`src/rtl/pc_sequencer.sv`:
```
// rtl/pc_sequencer.sv - EV22 program counter sequencer with subroutine return stack
// Optional single-step mode: define SINGLE_STEP_EN to add the STEP input and WAIT_STEP state.
module pc_sequencer #(
    parameter int          ADDR_W      = 12,
    parameter int          STACK_DEPTH = 8,
    parameter int unsigned RESET_PC    = 0
) (
    input  logic                             CLK,
    input  logic                             RST_N,
    input  logic                             MEM_RDY,
    input  logic                             JUMP,
    input  logic                             SR,
    input  logic [ADDR_W-1:0]                TARGET,
    input  logic                             HALT_REQ,
`ifdef SINGLE_STEP_EN
    input  logic                             STEP,
`endif
    output logic [ADDR_W-1:0]                PC,
    output logic                             FETCH_REQ,
    output logic                             IR_LOAD,
    output logic                             EXEC,
    output logic [$clog2(STACK_DEPTH):0]     SP,
    output logic                             STK_ERR,
    output logic                             HALTED
);

    localparam int IDX_W = $clog2(STACK_DEPTH);
    localparam int SP_W  = IDX_W + 1;

`ifdef SINGLE_STEP_EN
    typedef enum logic [2:0] {IDLE, FETCH, EXECUTE, HALT, WAIT_STEP} state_t;
`else
    typedef enum logic [2:0] {IDLE, FETCH, EXECUTE, HALT} state_t;
`endif

    state_t            state, state_nxt;
    logic [ADDR_W-1:0] pc, pc_nxt, pc_inc;
    logic [SP_W-1:0]   sp, sp_nxt, sp_dec;
    logic              stk_err;
    logic              err_set;
    logic              push;
    logic [ADDR_W-1:0] stack [STACK_DEPTH];

    assign pc_inc = pc + ADDR_W'(1);
    assign sp_dec = sp - SP_W'(1);

    always_comb begin
        state_nxt = state;
        pc_nxt    = pc;
        sp_nxt    = sp;
        err_set   = 1'b0;
        push      = 1'b0;
        case (state)
            IDLE:    state_nxt = FETCH;
            FETCH:   if (MEM_RDY) state_nxt = EXECUTE;
            EXECUTE: begin
                case ({JUMP, SR})
                    2'b10: pc_nxt = TARGET;
                    2'b11: begin
                        if (sp == SP_W'(STACK_DEPTH)) begin
                            err_set = 1'b1;
                        end else begin
                            push   = 1'b1;
                            sp_nxt = sp + SP_W'(1);
                            pc_nxt = TARGET;
                        end
                    end
                    2'b01: begin
                        if (sp == '0) begin
                            err_set = 1'b1;
                        end else begin
                            sp_nxt = sp_dec;
                            pc_nxt = stack[sp_dec[IDX_W-1:0]];
                        end
                    end
                    default: pc_nxt = pc_inc;
                endcase
                if (HALT_REQ || err_set) begin
                    state_nxt = HALT;
                end else begin
`ifdef SINGLE_STEP_EN
                    state_nxt = WAIT_STEP;
`else
                    state_nxt = FETCH;
`endif
                end
            end
`ifdef SINGLE_STEP_EN
            WAIT_STEP: begin
                if (HALT_REQ) begin
                    state_nxt = HALT;
                end else if (STEP) begin
                    state_nxt = FETCH;
                end
            end
`endif
            HALT:    state_nxt = HALT;
            default: state_nxt = IDLE;
        endcase
    end

    // Outputs decode straight from state so reset clears them without a clock edge.
    assign FETCH_REQ = (state == FETCH);
    assign IR_LOAD   = (state == FETCH) && MEM_RDY;
    assign EXEC      = (state == EXECUTE);
    assign HALTED    = (state == HALT);
    assign PC        = pc;
    assign SP        = sp;
    assign STK_ERR   = stk_err;

    always_ff @(posedge CLK or negedge RST_N) begin
        if (!RST_N) begin
            state   <= IDLE;
            pc      <= ADDR_W'(RESET_PC);
            sp      <= '0;
            stk_err <= 1'b0;
        end else begin
            state <= state_nxt;
            pc    <= pc_nxt;
            sp    <= sp_nxt;
            if (err_set) begin
                stk_err <= 1'b1;
            end
        end
    end

    // Stack storage is deliberately left out of reset.
    always_ff @(posedge CLK) begin
        if (push) begin
            stack[sp[IDX_W-1:0]] <= pc_inc;
        end
    end

endmodule

```
`config.mk`:
```
export PLATFORM = ihp-sg13g2
export DESIGN_NAME = pc_sequencer
export DESIGN_NICKNAME = d
export VERILOG_FILES = /design/src/rtl/pc_sequencer.sv
export SDC_FILE = /design/constraint.sdc
export NUM_CORES = 1
export LEC_CHECK = 0
export BUFFER_PORTS_ARGS = -buffer_cell sg13g2_buf_2
export CAP_MARGIN = 40
export CELL_PAD_IN_SITES_DETAIL_PLACEMENT = 0
export CELL_PAD_IN_SITES_GLOBAL_PLACEMENT = 1
export CORE_MARGIN = 22
export CORE_UTILIZATION = 53
export DETAILED_ROUTE_END_ITERATION = 8
export GPL_TIMING_DRIVEN = 1
export PLACE_DENSITY_LB_ADDON = 0.08
export SETUP_SLACK_MARGIN = 0.4
export SLEW_MARGIN = 20
export SYNTH_ARGS = -nofsm -noshare
export SYNTH_HDL_FRONTEND = slang
export SYNTH_SLANG_ARGS = --single-unit
```
`constraint.sdc`:
```
create_clock -name CLK -period 2.63 [get_ports CLK]
set_clock_uncertainty 0.15 [all_clocks]
set_input_delay 0.263 -clock CLK [delete_from_list [all_inputs] [get_ports CLK]]
set_output_delay 0.263 -clock CLK [all_outputs]
set_load 0.01 [all_outputs]
```
# [Word-level counts from Yosys, hierarchy flattened]
# Memories as Yosys holds them, arrays and structs flattened.
# Index checks and enable logic that the tools add are counted.
[totals] register_bits=20 elab_cells=44 inputBits=18 output_inout_bits=21 n_memories=1 ram_bits=96
[op_classes] mux=19 reduce_logical=7 addsub=3 eq_ne=10
[mem_list] name="stack" words=8 word_bits=12 read_ports=1 rd_ports_with_merged_regs=0 write_ports=1 line_no="42" source="logic [ADDR_W-1:0] stack [STACK_DEPTH];"
[ops] op="$pmux W12 S3" count=1
[ops] op="$mux W12" count=2
[ops] op="$add A12 B1 Y12 const B" count=1
[ops] op="$pmux W3 S4" count=1
[ops] op="$mux W1" count=9
[ops] op="$mux W4" count=2
[ops] op="$pmux W4 S2" count=1
[ops] op="$eq A3 B2 Y1 const B" count=2
[ops] op="$ne A2 B2 Y1 const B" count=3
[ops] op="$add A4 B1 Y4 const B" count=1
[ops] op="$eq A2 B2 Y1 const B" count=2
[ops] op="$eq A4 B4 Y1 const B" count=1
[ops] op="$logic_not A4 Y1" count=1
[ops] op="$reduce_and A4 Y1" count=1
[ops] op="$sub A4 B1 Y4 const B" count=1
[ops] op="$eq A3 B1 Y1 const B" count=1
[ops] op="$logic_not A3 Y1" count=1
[ops] op="$mux W3" count=1
[ops] op="$reduce_and A3 Y1" count=1
[ops] op="$eq A2 B1 Y1 const B" count=1
[ops] op="$mux W2" count=1
[ops] op="$pmux W1 S2" count=1
[ops] op="$reduce_bool A2 Y1" count=1
[ops] op="$logic_and A1 B1 Y1" count=1
[ops] op="$logic_or A1 B1 Y1" count=1

# [Depth between registers and ports, before layout]
# Gate-level depths: netlist of the first run.
[depth] word_depth=7 ltp_mapped=9 mapped_depth_nobuf=6

# [Worst setup path before layout of the first run]
# Ideal clock, no wire load.
[synth_path] path_type="flip-flop to flip-flop" startpoint="register pc[1] (netlist: PC[1])" endpoint="memory stack[0][11]" path_stages_with_launch=8 setup_time_ns=0.131 synth_period_minus_slack_ns=1.415 slack_ns=1.215 path_buffers=2 t_arrival_ns=1.134 t_required_ns=2.349 path_cell_list="dfrbpq_1 -> buf_8 -> nand4_1 -> buf_4 -> nor4_2 -> nand2_1 -> xor2_1 -> a21oi_1"
[synth_between] elab_chain_len=1
[synth_lines] element="start: declaration" line_no="37" source="logic [ADDR_W-1:0] pc, pc_nxt, pc_inc;"
[synth_lines] element="start signal: assignment" line_no="114" source="pc <= ADDR_W'(RESET_PC);"
[synth_lines] element="start signal: assignment" line_no="119" source="pc <= pc_nxt;"
[synth_lines] element="$add A12 B1 Y12" line_no="44" source="assign pc_inc = pc + ADDR_W'(1);"
[synth_lines] element="end: declaration" line_no="42"
# No other way between the ends.

# [Worst setup path in the final report of the first run]
[layout_path] startpoint="register sp[1] (netlist: SP[1])" endpoint="memory stack[6][5]"
[layout_between] elab_chain_len=6
[layout_lines] element="start: declaration" line_no="38" source="logic [SP_W-1:0] sp, sp_nxt, sp_dec;"
[layout_lines] element="start signal: assignment" line_no="120" source="sp <= sp_nxt;"
[layout_lines] element="$eq A4 B4 Y1" line_no="60" source="if (sp == SP_W'(STACK_DEPTH)) begin"
[layout_lines] element="$mux W1" line_no="60"
[layout_lines] element="$mux W1" line_no="57" source="case ({JUMP, SR})"
[layout_lines] element="$mux W1" line_no="53" source="case (state)"
[layout_lines] element="$mux W1" line_no="129" source="if (push) begin"
[layout_lines] element="$mux W1 (implied by the code)" line_no="130" source="stack[sp[IDX_W-1:0]] <= pc_inc;"
# Several ways; a longest one is shown, not always the timed one.

==> results.py, run 1 <==
metrics = {
    "placed_design": {
        "place_area_mm2": 0.01133,
        "gp_congestion": 0.5026,
        "dp_cells": 709,
        "io_buffers": 38,
        "dpl.hpwl_um": 15270,
    },
    "final_layout": {
        "antenna_cells": 0,
        "fin_area_mm2": 0.01302,
        "area_growth_pct": 26.01,
        "fin_cells": 778,
        "drive_gt1_share_pct": 11.70,
        "nFillCells": 877,
        "nets": 785,
        "post-route-util_pct": 68.73,
    },
    "timing": {
        "fin_crit_sh_pct": 72.76,
        "drv_fanout": 1,
        "final-hold-violation-count": 0,
        "rsz0062_at_grt": "no",
        "finalMaxSlewViolations": 0,
        "setup_viol": 0,
        "tightest_slew_ps": 517.7,
        "setup_tns_ps": 0,
        "fmax_mhz": 522.6,
        "period_needed_ps": 1914,
        "max_slew_margin_pct": 79.35,
    },
    "worst_setup_path": {
        "crit_fanout": 8,
        "crit_family": "simple AND/OR/NAND/NOR gates",
        "cp_slowest_stage_delay_ps": 380,
        "worst_r2r_startpoint": "SP[1]",
        "crit_type": "reg2reg",
        "r2r_cells": 7,
        "r2r_slack_ps": 720,
        "crit_top_cell": "buf_1",
        "cp_slowest_cell": "nand2_1",
        "worstSetupStartpoint": "SP[1]",
        "crit_path_end_kind": "flop",
        "worst-path-stages": 7,
        "critPathRequiredTime_ps": 2700,
        "startpoint_type": "flop",
        "crit_end": "stack[6][5]",
        "r2r_end": "stack[6][5]",
        "cp_cell_sequence": "buf_1 > nor2b_1 > nand2_1 > buf_1 > buf_1 > nand2_1 > o21ai_1",
        "critPathBufInv": 3,
        "crit_arrival_ps": 1980,
    },
    "synth": {
        "synthDistinctLibCells": 31,
        "yosys.area.top_type": "dfrbpq_1",
        "synthCells": 571,
        "yosysSeqAreaShare_pct": 54.53,
        "ys_seq_elements": 115,
        "synth.top_cell.area_share_pct": 54.53,
        "synth_area_leaders": "dfrbpq_1 (55%), o21ai_1 (6.1%), mux4_1 (5.5%)",
        "synth_area_per_cell_um2": 18.09,
        "yosysWarnings": 1,
        "syn_area_mm2": 0.01033,
    },
    "drt": {
        "via_per_inst": 5.906,
        "route.detailed.drc": 0,
        "vias": 4595,
        "routed_wl_um": 20840,
        "wl_per_cell_um": 26.78,
        "dr.pass1.iters": 4,
        "drtAntennaViolNets": 0,
        "first_iter_violations": 220,
    },
    "power_and_ir_drop": {
        "p_seq_share_pct": 42.0,
        "p_leak_nw": 462.2,
        "pwr-share-clk_pct": 39.2,
        "power.internal_mw": 4.931,
        "peakVddDrop_mv": 12.88,
        "switchingPower_mw": 1.512,
        "switching_share_pct": 23.47,
        "comb_power_share_pct": 18.8,
        "finalPower_mw": 6.443,
        "powerDensity_mw_per_mm2": 494.9,
    },
    "clock_tree": {
        "clockBufferDepth": 3,
        "clkSinkCount": 115,
        "cts-buffers-inserted": 49,
        "root_buffer": "buf_8",
        "htree_levels": 5,
        "cts_tree": "done",
        "clk_pin_slew_ps": 20,
        "insertion_delay_ps": 360,
    },
    "hold_path": {
        "min_path_type": "in2reg",
        "min_path_cells": 5,
    },
    "status": {
        "violations": "fanout limit",
        "status": "complete, but fails checks",
    },
    "grt": {
        "grt_pass1_vias": 4809,
        "gr-usage-all-layers_pct": 8.526,
        "grt_pass1_wl_um": 32520,
        "grt_overflow": 0,
        "grt_max_degree": 17,
        "antenna_found_initial": 0,
    },
    "floorplan": {
        "fp.dieH_um": 183.6,
        "io_pins": 39,
        "die_w_um": 183.6,
        "die_area_mm2": 0.03371,
        "start_util_pct": 54.54,
        "num_rows": 36,
        "taps": 0,
        "core-area_mm2": 0.01894,
    },
    "run": {
        "maxCapViolCount": 0,
    },
}
## cell families (layout without fill, tap and decap cells)
logic type,count (synthesis),after routing,share of synthesized area (%)
AOI/OAI and AO/OA,148,148,13.66
and+or+nand+nor,189,189,15.07
DFF,115,115,54.53
other,1,96,0.07025
buffers and inverters,64,176,4.988
muxes,34,34,8.869
xor gates and xnor gates,20,20,2.810
## stage by stage
stage,hold slack (ps),setup slack [ps]
after floorplan,110.5,1215
after global placement,120.4,759.9
after detailed placement,126.0,744.0
after CTS,15.21,731.9
after global routing,15.19,563.3
final,30.61,716.4
## worst register-to-register path: stages, from the launching register on
cell      delay (ps)
dfrbpq_1         230
buf_1            170
nor2b_1          350
nand2_1          380
buf_1            220
buf_1            150
nand2_1           70
o21ai_1           50
## timing repair
item | 4_1_cts | 5_1_grt
setup buffers | 0 | 0
gates resized for setup | 0 | 0
hold buffers | 7 | 0
endpoints found under the hold margin | 14 | 0
## per-layer routing
metal | global-route usage, % | routed length, µm | up-vias
Metal4 | 0.3347 | 671 | 2
Metal3 | 14.43 | 9892 | 98
Metal2 | 19.97 | 10270 | 2102
Metal1 | - | - | 2393
Metal5 | 0 | 2 | -
## cells in the mapped netlist
library cell / count
tiehi: 1
mux4_1: 15
buf_8: 1
xnor2_1: 15
or2_1: 3
nor2_1: 59
a22oi_1: 12
nor4_1: 4
nor3_1: 8
xor2_1: 5
dfrbpq_1: 115
buf_2: 27
nand2b_1: 6
and3_1: 3
and4_1: 3
nor4_2: 2
buf_4: 1
o21ai_1: 69
inv_1: 12
a221oi_1: 8
buf_1: 23
and2_1: 7
a21oi_1: 58
nor2b_1: 7
nand2_2: 1
a21o_1: 1
mux2_1: 19
nand3_1: 13
nand4_1: 3
nor3_2: 1
nand2_1: 69
## power groups by stage
stage / clock, mW / combinational (mW) / sequential (mW)
global placement: 0 / 1.20 / 2.72
detailed placement: 0 / 1.20 / 2.73
finish: 2.52 / 1.21 / 2.71
floorplan: 0 / 0.875 / 2.70
global route: 2.63 / 1.32 / 2.73
CTS: 2.54 / 1.22 / 2.71
## cells in the final DEF, fill, tap and decap left out, types with 3 or more instances in the layout
master and count:
and3_1 3, nor3_1 8, buf_1 57, and4_1 3, nor2b_1 7, dfrbpq_1 115, a221oi_1 8, dlygate4sd3_1 7
or2_1 3, nand4_1 3, mux4_1 15, buf_16 16, a21oi_1 58, xor2_1 5, nor4_1 4, tiehi 96
nand3_1 13, mux2_1 19, xnor2_1 15, nand2_1 69, a22oi_1 12, o21ai_1 69, buf_8 33, buf_2 38
nor2_1 59, inv_1 25, and2_1 7, nand2b_1 6
## registers in the layout, summed over array words and instances, names as in the netlist
signal and cells:
stack 96, STK_ERR 1, SP 4, state 2
PC 12
## layout make-up
type | instances | area, µm² | share of cell area, %
Sequential cell | 115 | 5634 | 43.28
Multi-Input combinational cell | 391 | 4175 | 32.07
Clock buffer | 49 | 1504 | 11.55
Timing Repair Buffer | 102 | 872.7 | 6.704
Tie cell | 96 | 696.7 | 5.352
Clock inverter | 13 | 70.76 | 0.5436
Inverter | 12 | 65.32 | 0.5017
## how the worst min path moves through the flow
stage               slack, ps          end        start
CTS                        20        PC[3]    TARGET[3]
global placement          120  stack[5][3]  stack[5][3]
global route               20        PC[7]    TARGET[7]
floorplan                 110  stack[7][9]  stack[7][9]
finish                     30        PC[3]    TARGET[3]
detailed placement        130      STK_ERR      STK_ERR
(Power assumes the default switching activity.)
==> run 2: changes to the inputs <==
--- a/config.mk
+++ b/config.mk
@@ -5,12 +5,13 @@
 export SDC_FILE = /design/constraint.sdc
 export NUM_CORES = 1
 export LEC_CHECK = 0
+export ABC_AREA = 1
 export BUFFER_PORTS_ARGS = -buffer_cell sg13g2_buf_2
 export CAP_MARGIN = 40
 export CELL_PAD_IN_SITES_DETAIL_PLACEMENT = 0
 export CELL_PAD_IN_SITES_GLOBAL_PLACEMENT = 1
 export CORE_MARGIN = 22
-export CORE_UTILIZATION = 53
+export CORE_UTILIZATION = 43
 export DETAILED_ROUTE_END_ITERATION = 8
 export GPL_TIMING_DRIVEN = 1
 export PLACE_DENSITY_LB_ADDON = 0.08
==> constraint.sdc (replaced) <==
create_clock -name CLK -period 1.6 [get_ports CLK]
set_clock_uncertainty 0.15 [all_clocks]
set_input_delay 0.16 -clock CLK [delete_from_list [all_inputs] [get_ports CLK]]
set_output_delay 0.16 -clock CLK [all_outputs]
set_load 0.01 [all_outputs]
==> run 2 against run 1 <==
Compared with the run above: the run still ends with fanout limit unresolved; core utilization increased by 0.48 points; clock power rose by 65%; area after synthesis is 6.1% lower; non-clock buffer count increased by 121; count of clock-buffer cells in the layout stayed put; design area is 17% higher; sequential cell count is the same; die area grew 12%; power grew 26%; worst setup slack got worse by 620 ps; highest routed layer is now Metal4.
==> results.py, run 2 <==
metrics = {
    "clock_tree": {
        "clkSinkCount": 115,
        "cts_tree": "done",
        "clk_pin_slew_ps": 20,
        "htree_levels": 5,
        "insertion_delay_ps": 370,
        "clockBufferDepth": 3,
        "cts-buffers-inserted": 49,
        "root_buffer": "buf_8",
    },
    "timing": {
        "setup_viol": 0,
        "fmax_mhz": 666.8,
        "final-hold-violation-count": 0,
        "tightest_slew_ps": 267.9,
        "fin_crit_sh_pct": 93.73,
        "period_needed_ps": 1500,
        "finalMaxSlewViolations": 0,
        "max_slew_margin_pct": 89.32,
        "drv_fanout": 1,
        "rsz0062_at_grt": "yes",
    },
    "drt": {
        "dr_wl_metal3_um": 11520,
        "drtAntennaViolNets": 0,
        "routed.top_layer": "Metal4",
        "wl_per_cell_um": 26.42,
        "wl_metal2_um": 12070,
        "vias": 5330,
        "dr.pass1.iters": 4,
        "route.detailed.drc": 0,
        "via_per_inst": 5.682,
        "routed_wl_um": 24790,
        "first_iter_violations": 292,
        "wl_metal4_um": 1191,
    },
    "status": {
        "violations": "fanout limit",
        "status": "complete, but fails checks",
    },
    "synth": {
        "yosysSeqAreaShare_pct": 58.09,
        "yosys.area.top_type": "dfrbpq_1",
        "synth_ff_type": "dfrbpq_1",
        "synth_compound_area_share_pct": 17.53,
        "syn_area_mm2": 0.009700,
        "ys_seq_elements": 115,
        "synthXorXnorAreaFrac_pct": 1.048,
        "synth_area_per_cell_um2": 16.36,
        "synthDistinctLibCells": 26,
        "synth.top_cell.area_share_pct": 58.09,
        "yosysWarnings": 1,
        "yosys.area_share.simple_pct": 17.81,
        "ys_top_cells_by_count": "dfrbpq_1 (115), nor2_1 (90), a21oi_1 (82)",
        "synthCells": 593,
        "synth_area_leaders": "dfrbpq_1 (58%), a21oi_1 (7.7%), nor2_1 (6.7%)",
        "synthMuxAreaShare_pct": 0,
        "synth_comb_area_leader": "simple AND/OR/NAND/NOR gates",
        "synth_most_common_cell": "dfrbpq_1",
    },
    "power_and_ir_drop": {
        "p_seq_share_pct": 47.3,
        "switchingPower_mw": 1.247,
        "p_leak_nw": 572.9,
        "comb_power_share_pct": 1.2,
        "pwr-share-clk_pct": 51.4,
        "power.internal_mw": 6.862,
        "switching_share_pct": 15.38,
        "finalPower_mw": 8.110,
        "peakVddDrop_mv": 12.48,
        "powerDensity_mw_per_mm2": 530.8,
    },
    "run": {
        "maxCapViolCount": 0,
    },
    "floorplan": {
        "die_w_um": 194.2,
        "start_util_pct": 43.93,
        "num_rows": 39,
        "taps": 0,
        "die_area_mm2": 0.03771,
        "fp.dieH_um": 194.2,
        "io_pins": 39,
        "core-area_mm2": 0.02208,
    },
    "final_layout": {
        "nets": 945,
        "largest_reg_flops": 96,
        "antenna_cells": 0,
        "drive_gt1_share_pct": 35.18,
        "area_growth_pct": 57.52,
        "mostFrequentLayoutCells": "dfrbpq_1 (107), tiehi (96), buf_8 (82)",
        "nFillCells": 999,
        "post-route-util_pct": 69.21,
        "mostFrequentLayoutCell": "dfrbpq_1",
    },
    "placed_design": {
        "gp_congestion": 0.4593,
        "io_buffers": 38,
        "dpl.hpwl_um": 15910,
    },
    "grt": {
        "grt_overflow": 0,
        "grt_pass1_vias": 5296,
        "grt_max_degree": 17,
        "antenna_found_initial": 0,
        "grt_pass1_wl_um": 35770,
        "gr-usage-all-layers_pct": 8.567,
    },
    "worst_setup_path": {
        "crit_top_cell": "buf_1",
        "crit_arrival_ps": 1600,
        "cp_slowest_cell": "dfrbpq_2",
        "critPathRequiredTime_ps": 1700,
        "cp_cell_sequence": "nor2_2 > buf_1 > buf_1 > buf_1 > buf_1 > buf_1 > buf_1 > buf_1 > a22oi_1 > nand3_1 > nand3_1 > nand4_1 > nor2b_1",
        "startpoint_type": "flop",
        "crit_path_end_kind": "flop",
        "cp_slowest_stage_delay_ps": 190,
        "crit_fanout": 5,
        "r2r_slack_ps": 100,
        "crit_type": "reg2reg",
    },
    "hold_path": {
        "min_path_type": "in2reg",
    },
}
-- run 2: cell types whose count changed in the layout (fill, tap and decap cells not counted), moves of 23 or more --
| cell | previous run | this run |
|---|---|---|
| buf_8 | 33 | 82 |
| a21oi_2 | 0 | 47 |
| a22oi_1 | 12 | 55 |
| o21ai_1 | 69 | 29 |
| nor2_2 | 0 | 35 |
| nand2_1 | 69 | 38 |
| buf_2 | 38 | 67 |
| nand2_2 | 1 | 27 |
| nand3_1 | 13 | 38 |
| a21oi_1 | 58 | 35 |
-- run 2: final cells by class --
type,count,area (µm²),share of cell area (%)
repair buffers,223,3012,19.71
clock inverters,13,70.76,0.4631
tie cells,96,696.7,4.560
flip-flops and latches,115,5648,36.97
clock buffers,49,1504,9.844
inverters,46,348.4,2.280
multi-input cells,396,3999,26.17
-- run 2: what timing repair did --
action                     in CTS  in global routing
hold endpoints to repair       21                  0
setup endpoints to repair     112                118
pin swaps                      41                 33
gates resized for setup       160                100
hold buffers                   17                  0
setup buffers                  78                 24
-- run 2: logic make-up after synthesis --
| logic type | count (synthesis) |
|---|---|
| AOI/OAI and AO/OA | 173 |
| xor gates and xnor gates | 7 |
| buffers and inverters | 81 |
| DFF | 115 |
| other | 1 |
| and+or+nand+nor | 216 |
-- run 2: routing by layer --
metal	vias up	GRT usage [%]
Metal2	2455	20.05
Metal5	-	0
Metal1	2712	-
Metal4	0	0
Metal3	163	14.77
-- run 2: final timing paths --
check / startpoint / cells past startpoint / end
setup reg to reg: SP[1] / 13 / PC[5]
hold reg to reg: stack[5][9] / 2 / stack[5][9]
setup / recovery: SP[1] / 13 / PC[5]
min in group asynchronous: RST_N / 2 / STK_ERR
hold / removal: JUMP / 6 / SP[3]
max in group asynchronous: RST_N / 3 / PC[9]
-- run 2: power groups by stage --
| stage | logic, mW | registers (mW) | clock network (mW) |
|---|---|---|---|
| 2_1_floorplan | 0.0393 | 3.87 | 0 |
| 3_3_place_gp | 0.0660 | 3.87 | 0 |
| 3_5_place_dp | 0.0670 | 3.87 | 0 |
| 4_1_cts | 0.0928 | 3.84 | 4.18 |
| 5_1_grt | 0.111 | 3.84 | 4.34 |
| 6_report | 0.101 | 3.84 | 4.17 |
-- run 2: critical path, delay by kind of cell, from the launching register on --
family	cells	cell delay [ps]
compound gates	1	80
buf+inv	7	520
simple gates	5	440
flops	1	190
-- run 2: through the flow --
stage          std cells  hold WS, ps  setup slack [ps]  TNS, ps  instance area (µm²)
6_report             938        40.88             100.3        0                15280
5_1_grt              938        30.77            -16.67   -17.83                15280
4_1_cts              914        17.45             113.4        0                14500
3_5_place_dp         757        125.4             19.02        0                11160
3_3_place_gp         757        123.8             46.08        0                11160
2_1_floorplan        688        95.19             222.7        0                10590
==> run 3: changes to the inputs <==
--- a/config.mk
+++ b/config.mk
@@ -15,6 +15,7 @@
 export DETAILED_ROUTE_END_ITERATION = 8
 export GPL_TIMING_DRIVEN = 1
 export PLACE_DENSITY_LB_ADDON = 0.08
+export REMOVE_ABC_BUFFERS = 1
 export SETUP_SLACK_MARGIN = 0.4
 export SLEW_MARGIN = 20
 export SYNTH_ARGS = -nofsm -noshare
==> run 3 against run 2 <==
Compared with the run above: non-clock buffer count fell by 20; critical path depth is 1 lower; die area is the same; the run still ends with fanout limit unresolved; count of clock-buffer cells in the layout stayed put; core utilization rose by 0.67 points; largest power group unchanged; first-iteration DRC count is 25% higher; register-to-register slack improved by 70 ps.
==> results.py, run 3 (synthesis results as in run 2) <==
metrics = {
    "drt": {
        "via_per_inst": 5.686,
        "wl_per_cell_um": 26.58,
        "dr.pass1.iters": 4,
        "first_iter_violations": 365,
        "vias": 5220,
        "route.detailed.drc": 0,
        "drtAntennaViolNets": 0,
        "routed_wl_um": 24410,
    },
    "power_and_ir_drop": {
        "powerDensity_mw_per_mm2": 525.3,
        "p_leak_nw": 563.4,
        "finalPower_mw": 8.104,
        "peakVddDrop_mv": 9.136,
    },
    "hold_path": {
        "min_path_type": "in2reg",
        "holdCritStartpoint": "JUMP",
    },
    "floorplan": {
        "taps": 0,
        "start_util_pct": 43.93,
        "die_w_um": 194.2,
        "die_area_mm2": 0.03771,
        "num_rows": 39,
        "fp.dieH_um": 194.2,
        "core-area_mm2": 0.02208,
        "io_pins": 39,
    },
    "worst_setup_path": {
        "startpoint_type": "flop",
        "crit_path_end_kind": "flop",
        "worstSetupStartpoint": "SP[2]",
        "crit_type": "reg2reg",
        "critPathRequiredTime_ps": 1690,
        "worst_r2r_startpoint": "SP[2]",
        "crit_arrival_ps": 1520,
        "crit_fanout": 4,
    },
    "placed_design": {
        "io_buffers": 38,
        "dp_cells": 775,
        "pre_cts_slack_ps": 71.82,
        "dpl.hpwl_um": 16220,
        "gp_congestion": 0.4725,
        "place_area_mm2": 0.01124,
    },
    "final_layout": {
        "mostFrequentLayoutCells": "dfrbpq_1 (109), tiehi (96), buf_8 (80)",
        "mostFrequentLayoutCell": "dfrbpq_1",
        "largest_reg_flops": 96,
        "fin_cells": 918,
        "nets": 925,
        "final-seq-area_mm2": 0.005645,
        "drive_gt1_share_pct": 37.04,
        "fin_area_mm2": 0.01543,
        "antenna_cells": 0,
        "area_growth_pct": 59.05,
        "multiInputGateArea_mm2": 0.004095,
        "nFillCells": 1018,
        "post-route-util_pct": 69.88,
    },
    "grt": {
        "gr-usage-all-layers_pct": 8.691,
        "grt_pass1_vias": 5297,
        "grt_overflow": 0,
        "grt_pass1_wl_um": 36480,
        "grt_max_degree": 17,
        "antenna_found_initial": 0,
    },
    "timing": {
        "setup_tns_ps": 0,
        "max_slew_margin_pct": 89.10,
        "worst_slack_ps": 166.8,
        "rsz0062_at_grt": "yes",
        "finalMaxSlewViolations": 0,
        "fin_crit_sh_pct": 89.57,
        "period_needed_ps": 1433,
        "final-hold-violation-count": 0,
        "setup_viol": 0,
        "drv_fanout": 1,
        "fmax_mhz": 697.8,
        "timing.hold.ws_ps": 40.76,
        "tightest_slew_ps": 273.3,
    },
    "status": {
        "status": "complete, but fails checks",
        "violations": "fanout limit",
    },
    "clock_tree": {
        "root_buffer": "buf_8",
        "insertion_delay_ps": 370,
        "clk_pin_slew_ps": 20,
        "cts_tree": "done",
        "cts-buffers-inserted": 49,
        "clkSinkCount": 115,
        "clockBufferDepth": 3,
        "htree_levels": 5,
    },
    "run": {
        "maxCapViolCount": 0,
    },
}
-- run 3: changes by cell type in the layout (fill, tap and decap cells not counted), sizes merged --
| cell | before | now |
|---|---|---|
| buf | 255 | 236 |
| dlygate4sd3 | 17 | 16 |
-- run 3: worst paths after layout --
kind,slack (ps),cells after the start,to
worst min-delay path,40,6,SP[3]
worst max-delay path,170,12,SP[2]
max in group asynchronous,730,3,PC[8]
worst min register to register,140,2,stack[1][4]
min in group asynchronous,230,2,SP[0]
worst max register to register,170,12,SP[2]
-- run 3: layer usage --
metal | vias to the layer above | wire length, µm | global-route usage, %
Metal5 | - | 47 | 0
Metal4 | 3 | 669 | 0.02414
Metal3 | 97 | 10690 | 13.88
Metal2 | 2441 | 13000 | 21.75
Metal1 | 2679 | - | -
-- run 3: layout make-up --
cell class	instances	share of cell area, %
clock buffer	49	9.750
timing repair buffer	203	19.79
inverter	46	2.352
tie	96	4.516
sequential	115	36.59
multi-input combinational	396	26.54
clock inverter	13	0.4587
-- run 3: what timing repair did --
action / 4_1_cts / 5_1_grt
endpoints found under the hold margin: 22 / 0
cloned: 0 / 0
gates resized for setup: 197 / 99
setup endpoints to repair: 112 / 117
pin swaps: 23 / 31
hold buffers: 16 / 0
setup buffers: 42 / 23
-- run 3: where the power goes --
group | total, mW | switching (mW) | internal [mW]
Sequential | 3.84 | 0 | 3.84
Combinational | 0.101 | 0.0624 | 0.0382
Clock | 4.16 | 1.18 | 2.98
Total | 8.10 | 1.24 | 6.86
-- run 3: worst max-delay path, stage by stage (launching register included) --
cell and delay (ps):
dfrbpq_1 210, inv_2 70, nand2_2 70, inv_2 50, nand2_2 40, nand2_2 50
o21ai_1 70, nand2_2 160, buf_8 130, nor2_2 80, inv_2 50, a21o_1 110
a22oi_1 60
